==> src/rtl/qsn_rshift_pipe_pc5.sv <==
// qsn_rshift_pipe_pc5: two-stage right cyclic shifter (Pc=5) undoing the QSN left rotation.
// Stage 1 applies the 4/2 rotation levels, stage 2 merges the residual 1-lane rotation.
module qsn_rshift_pipe_pc5 #(
    parameter int QUAN_SIZE = 4,
    parameter int PC        = 5,
    parameter int SEL_W     = 3
) (
    input  logic                    sys_clk,
    input  logic                    rstn,
    input  logic [PC*QUAN_SIZE-1:0] msg_in,
    input  logic [SEL_W-1:0]        shift_factor,
    input  logic                    in_valid,
    output logic                    in_ready,
    output logic [PC*QUAN_SIZE-1:0] msg_out,
    output logic                    out_valid,
    input  logic                    out_ready,
    output logic                    shift_err
);
    function automatic logic [PC*QUAN_SIZE-1:0] rotr(input logic [PC*QUAN_SIZE-1:0] v, input int amt);
        logic [PC*QUAN_SIZE-1:0] r;
        r = '0;
        for (int i = 0; i < PC; i++) r[i*QUAN_SIZE +: QUAN_SIZE] = v[((i + PC - amt) % PC)*QUAN_SIZE +: QUAN_SIZE];
        return r;
    endfunction

    logic                    s1_valid_q, s1_valid_d;
    logic                    out_valid_q, out_valid_d;
    logic                    shift_err_q, shift_err_d;
    logic                    s1_sel0_q, s1_sel0_d;
    logic [PC*QUAN_SIZE-1:0] s1_data_q, s1_data_d;
    logic [PC*QUAN_SIZE-1:0] msg_out_q, msg_out_d;
    logic [PC*QUAN_SIZE-1:0] lvl2, lvl1;
    logic [SEL_W-1:0]        eff_sel;
    logic                    shift_bad, s2_adv, s1_adv, accept;

    always_comb begin
        // Out-of-range factors 5..7 fold to 0..2 with a single subtraction.
        shift_bad   = shift_factor >= SEL_W'(PC);
        eff_sel     = shift_bad ? shift_factor - SEL_W'(PC) : shift_factor;
        lvl2        = eff_sel[2] ? rotr(msg_in, 4) : msg_in;
        lvl1        = eff_sel[1] ? rotr(lvl2, 2) : lvl2;
        s2_adv      = !out_valid_q || out_ready;
        in_ready    = !s1_valid_q || s2_adv;
        accept      = in_valid && in_ready;
        s1_adv      = s1_valid_q && s2_adv;
        s1_valid_d  = accept || (s1_valid_q && !s2_adv);
        s1_data_d   = accept ? lvl1 : s1_data_q;
        s1_sel0_d   = accept ? eff_sel[0] : s1_sel0_q;
        out_valid_d = s2_adv ? s1_valid_q : out_valid_q;
        msg_out_d   = s1_adv ? (s1_sel0_q ? rotr(s1_data_q, 1) : s1_data_q) : msg_out_q;
        shift_err_d = shift_err_q || (accept && shift_bad);
    end

    always_ff @(posedge sys_clk or negedge rstn) begin
        if (!rstn) begin
            s1_valid_q  <= 1'b0;
            out_valid_q <= 1'b0;
            msg_out_q   <= '0;
            shift_err_q <= 1'b0;
        end else begin
            s1_valid_q  <= s1_valid_d;
            out_valid_q <= out_valid_d;
            msg_out_q   <= msg_out_d;
            shift_err_q <= shift_err_d;
        end
    end

    always_ff @(posedge sys_clk) begin
        s1_data_q <= s1_data_d;
        s1_sel0_q <= s1_sel0_d;
    end

    assign msg_out   = msg_out_q;
    assign out_valid = out_valid_q;
    assign shift_err = shift_err_q;
endmodule

==> config.mk <==
export PLATFORM = asap7
export DESIGN_NAME = qsn_rshift_pipe_pc5
export DESIGN_NICKNAME = d
export VERILOG_FILES = /design/src/rtl/qsn_rshift_pipe_pc5.sv
export SDC_FILE = /design/constraint.sdc
export NUM_CORES = 1
export LEC_CHECK = 0
export BUFFER_PORTS_ARGS = -buffer_cell BUFx2_ASAP7_75t_R
export CORE_ASPECT_RATIO = 1.5
export CORE_MARGIN = 1.5
export CORE_UTILIZATION = 30
export CORNER = TC
export CTS_CLUSTER_SIZE = 20
export DETAILED_ROUTE_END_ITERATION = 16
export SYNTH_ARGS = -nofsm -noshare
export SYNTH_HDL_FRONTEND = slang
export SYNTH_SLANG_ARGS = --single-unit
==> constraint.sdc <==
# times in ps, capacitances in fF
create_clock -name sys_clk -period 380 [get_ports sys_clk]
set_clock_uncertainty 10 [all_clocks]
set_input_delay 57 -clock sys_clk [delete_from_list [all_inputs] [get_ports sys_clk]]
set_output_delay 57 -clock sys_clk [all_outputs]
set_load 2 [all_outputs]
## Word-level counts from Yosys, hierarchy flattened

Cells that the tools add are included.

- Logic and storage cells: 23
- Input port bits: 27
- Register bits after elaboration: 44
- Output and inout port bits: 23

- Multiplexer cells: 4
- Magnitude comparators: 1
- Reduce and logical (&&, ||, !) cells: 11
- Add/sub/neg operators: 1

Operators with widths:

| cell | count |
|---|---|
| 20-bit two-way mux | 3 |
| 1-bit logical AND | 4 |
| 1-bit logical OR | 4 |
| 3-bit >= comparator, second input constant | 1 |
| 1-bit zero test | 3 |
| 3-bit two-way mux | 1 |
| 3-bit subtractor, second input constant | 1 |

## Longest topological paths before layout

- Depth after elaboration: 6
- Depth in mapped cells: 6
- Gate-level depth less buffers: 4

## Least setup slack after synthesis

No wires, ideal clock.

- Path type: register to register
- From: reg out_valid_q, in the netlist out_valid
- To: reg s1_sel0_q
- Setup time: 20.7 ps
- Stages on the path, launching flop included: 7
- Data required time: 349.3 ps
- Arrival: 213.3 ps
- Period minus slack after synthesis: 244.0 ps
- Path buffers: 2
- Path slack: 136.0 ps
- Path through: DFFASRHQNx1 OR3x1 BUFx6f AND2x4 BUFx6f OA211x2 AOI21x1

- Word-level cells in the longest chain between the ends: 4

Ends and longest elaborated chain:

| what | line | RTL |
|---|---|---|
| from (decl) | 27 | `logic out_valid_q, out_valid_d;` |
| from (signal assigned) | 62 | `out_valid_q <= out_valid_d;` |
| 1-bit zero test | 42 | `s2_adv = !out_valid_q \|\| out_ready;` |
| 1-bit logical OR | 42 |  |
| 1-bit logical OR | 43 | `in_ready = !s1_valid_q \|\| s2_adv;` |
| named net in_ready | 13 | `output logic in_ready,` |
| 1-bit logical AND | 44 | `accept = in_valid && in_ready;` |
| to (signal assigned) | 70 | `s1_sel0_q <= s1_sel0_d;` |
| to (decl) | 29 | `logic s1_sel0_q, s1_sel0_d;` |

The timed path passes the listed nets, and every way through them passes these cells.
A chain may end at the register's enable or synchronous reset.

## Worst setup path after layout

- From: reg out_valid_q, in the netlist out_valid
- To: out in_ready

- Word-level cells in the longest chain between the ends: 3

Ends and longest elaborated chain:

| what | line |
|---|---|
| 1-bit zero test | 42 |
| 1-bit logical OR | 42 |
| 1-bit logical OR | 43 |
| to (decl) | 13 |

No other way between the ends.

==> run_results.csv <==
group,metric,value,unit
synth,async_flop_share,52.3,%
timing,slew_headroom,41.9,%
detailed_routing,initialDrtViolationCount,79,
worst_setup_path,crit_path_end_kind,"primary output",
worst_setup_path,reg2reg_depth,3,
timing,finalSetupViolCount,0,
synth,synthDistinctLibCells,17,
synth,synthAdderAreaFrac,0,%
finish,multiInputGateArea,20.3,um^2
flow_run,max-cap-violations,0,
finish,nets,415,
timing,setup_ws,100,ps
global_routing,overflow,0,
finish,final_cells,491,
finish,drive_gt1_share,42.7,%
timing,max_freq,3580,MHz
place,placed_cells,481,
pwr,irDropWorstVdd,2.25,mV
synth,synth_area_leaders,"DFFASRHQNx1 22%, OA21x2 16%, DFFHQNx1 16%, AO21x1 9.3%, OR2x2 8.9%",
timing,rsz0062_at_grt,"false",
global_routing,grt_max_degree,41,
global_routing,grt_pass1_wl,1270,um
finish,synthToLayoutAreaGrowth,16.8,%
place,dp_slack,78.4,ps
place,io_buffer_count,49,
die,rows,51,
worst_setup_path,timing_worst_setup_path_type,"flip-flop to primary output",
clock_network,h-tree-depth,2,
synth,synth_top_area_share,22.2,%
synth,synth_seq_area_share,37.7,%
timing,worst_slew_pin_slew,186,ps
worst_setup_path,cp-start-kind,"flip-flop",
die,die_w,12.3,um
pwr,power_density,9220,nW/um^2
detailed_routing,vias,2846,
clock_network,root_buffer,"BUFx4",
clock_network,clock-sinks,44,
place,place.gp.congestion,0.503,
finish,fill_cells,686,
global_routing,grt_usage,4.63,%
detailed_routing,drtAntennaViolNets,0,
clock_network,cts_resized,0,
worst_setup_path,crit_path_start,"out_valid",
outcome,outcome,"complete, no violations",
global_routing,grt_pass1_vias,2752,
timing,final_max_slew_viol_count,0,
synth,yosys_warnings,1,
clock_network,cts_buffer_depth,2,
clock_network,numCtsBuffers,5,
worst_setup_path,critPathMaxFanout,4,
detailed_routing,routed_wl,791,um
place,hpwlAfterDp,620,um
synth,synth.top_cells.by_count,"62 x OA21x2, 47 x INVx1, 42 x AO21x1, 40 x OR2x2",
die,io_pins,50,
detailed_routing,via_per_inst,5.80,
die,core_area,128,um^2
clock_network,clkTransAtPathRegs,27,ps
clock_network,ctsHoldBuffers,2,
timing,period_needed,280,ps
synth,syn_area,39.3,um^2
worst_setup_path,reg2reg_to,"s1_data_q[18]",
synth,syn_area_per_cell,0.119,um^2
finish,num_antenna_cells,0,
synth,syn_inst,331,
synth,synth_seq_cells,44,
finish,regArea,14.8,um^2
worst_setup_path,critPathRequiredTime,313,ps
die,start_util,30.7,%
clock_network,clk_latency,58,ps
synth,synth_xor_area_share,0,%
worst_setup_path,regToRegStartpoint,"out_valid",
synth,synth_comb_area_leader,"compound AO/OA/AOI/OAI gates",
worst_setup_path,r2r_slack,112,ps
timing,fin_crit_sh,73.6,%
synth,synth_compound_area_share,32.3,%
timing,hold_viol,0,
min_path,hold_path.class,"input port to flip-flop",
worst_setup_path,crit_end,"in_ready",
timing,tns,0,ps
synth,synth.largest_area_cell,"DFFASRHQNx1",
detailed_routing,drc_errors,0,
detailed_routing,wl_per_cell,1.61,um
clock_network,cts_setup_buffers,0,
pwr,p_leak,0.0321,uW
worst_setup_path,crit_arrival,213,ps
synth,synth-simple-area-share,19.3,%
synth,ys_dominant_reg_cell,"DFFASRHQNx1",
detailed_routing,dr.pass1.iters,4,
die,die_h,17.0,um
synth,synth.most_common_cell,"OA21x2",
die,die-area,210,um^2
clock_network,cts_tree,"done",
==> metal layers <==
layer  global-route usage, %  vias up  wire length, um
M7                         0        -                0
M6                         0        0                0
M5                      2.10        0               42
M4                      1.34       31               57
M3                      9.78      143              395
M2                      9.28     1493              295
M1                         -     1179                -
==> state kept, by name, indices dropped and copies added, names as in the netlist <==
signal and cells:
out_valid 1, s1_sel0_q 1, s1_valid_q 1, msg_out 20
shift_err 1, s1_data_q 20
==> cells in the final DEF (no fill, tap or decap) <==
master / count
AO21x1: 42
TIEHIx1: 23
BUFx4: 5
AND2x4: 1
NOR2x1: 20
DFFASRHQNx1: 23
BUFx6f: 1
NAND2x1: 23
OR3x1: 2
INVx1: 47
AOI21x1: 1
BUFx3: 2
OR2x2: 40
OAI21x1: 1
BUFx2: 54
AO32x1: 20
OA21x2: 62
OA211x2: 1
DFFHQNx1: 21
==> worst min path at each step <==
stage | start | endpoint | cells past startpoint
5_1_grt | in_valid | s1_valid_q | 3
4_1_cts | in_valid | s1_valid_q | 3
3_5_place_dp | s1_valid_q | out_valid | 1
6_report | in_valid | s1_valid_q | 3
2_1_floorplan | rstn | msg_out[0] | 0
3_3_place_gp | s1_valid_q | out_valid | 1
==> where the power goes <==
group | internal, uW | switching, uW | total, uW
clock network | 31.6 | 42.4 | 74.1
logic | 83.2 | 75.7 | 159
registers | 168 | 22.4 | 190
total | 283 | 141 | 423
==> stage by stage <==
| step | total power (uW) | util [%] | hold slack, ps | instance area (um^2) |
|---|---|---|---|---|
| 2_1_floorplan | 319 | - | 25.8 | 40.3 |
| 3_3_place_gp | 354 | 35.2 | 47.6 | 45.0 |
| 3_5_place_dp | 356 | 35.2 | 48.9 | 45.0 |
| 4_1_cts | 427 | 35.9 | 7.37 | 45.9 |
| 5_1_grt | 440 | 35.9 | 7.36 | 45.9 |
| 6_report | 423 | 35.9 | 7.15 | 45.9 |
==> layout make-up <==
class / count / area share (%)
Inverter: 47 / 4.48
Timing Repair Buffer: 54 / 8.80
Tie cell: 23 / 2.19
Sequential cell: 44 / 32.3
Clock buffer: 8 / 1.59
Multi-Input combinational cell: 213 / 44.1
Tap cell: 102 / 6.48
==> cell families (layout without fill, tap and decap cells) <==
logic type,count (synthesis),count (layout)
AOI/OAI and AO/OA,127,127
buffers and inverters,73,109
DFF,44,44
other,1,23
and+or+nand+nor,86,86
==> worst max-delay path, cell delays in order (launching register included) <==
cell	delay (ps)
DFFASRHQNx1	76
OR3x1	49
BUFx2	30
Power figures use the tool's default switching activity.
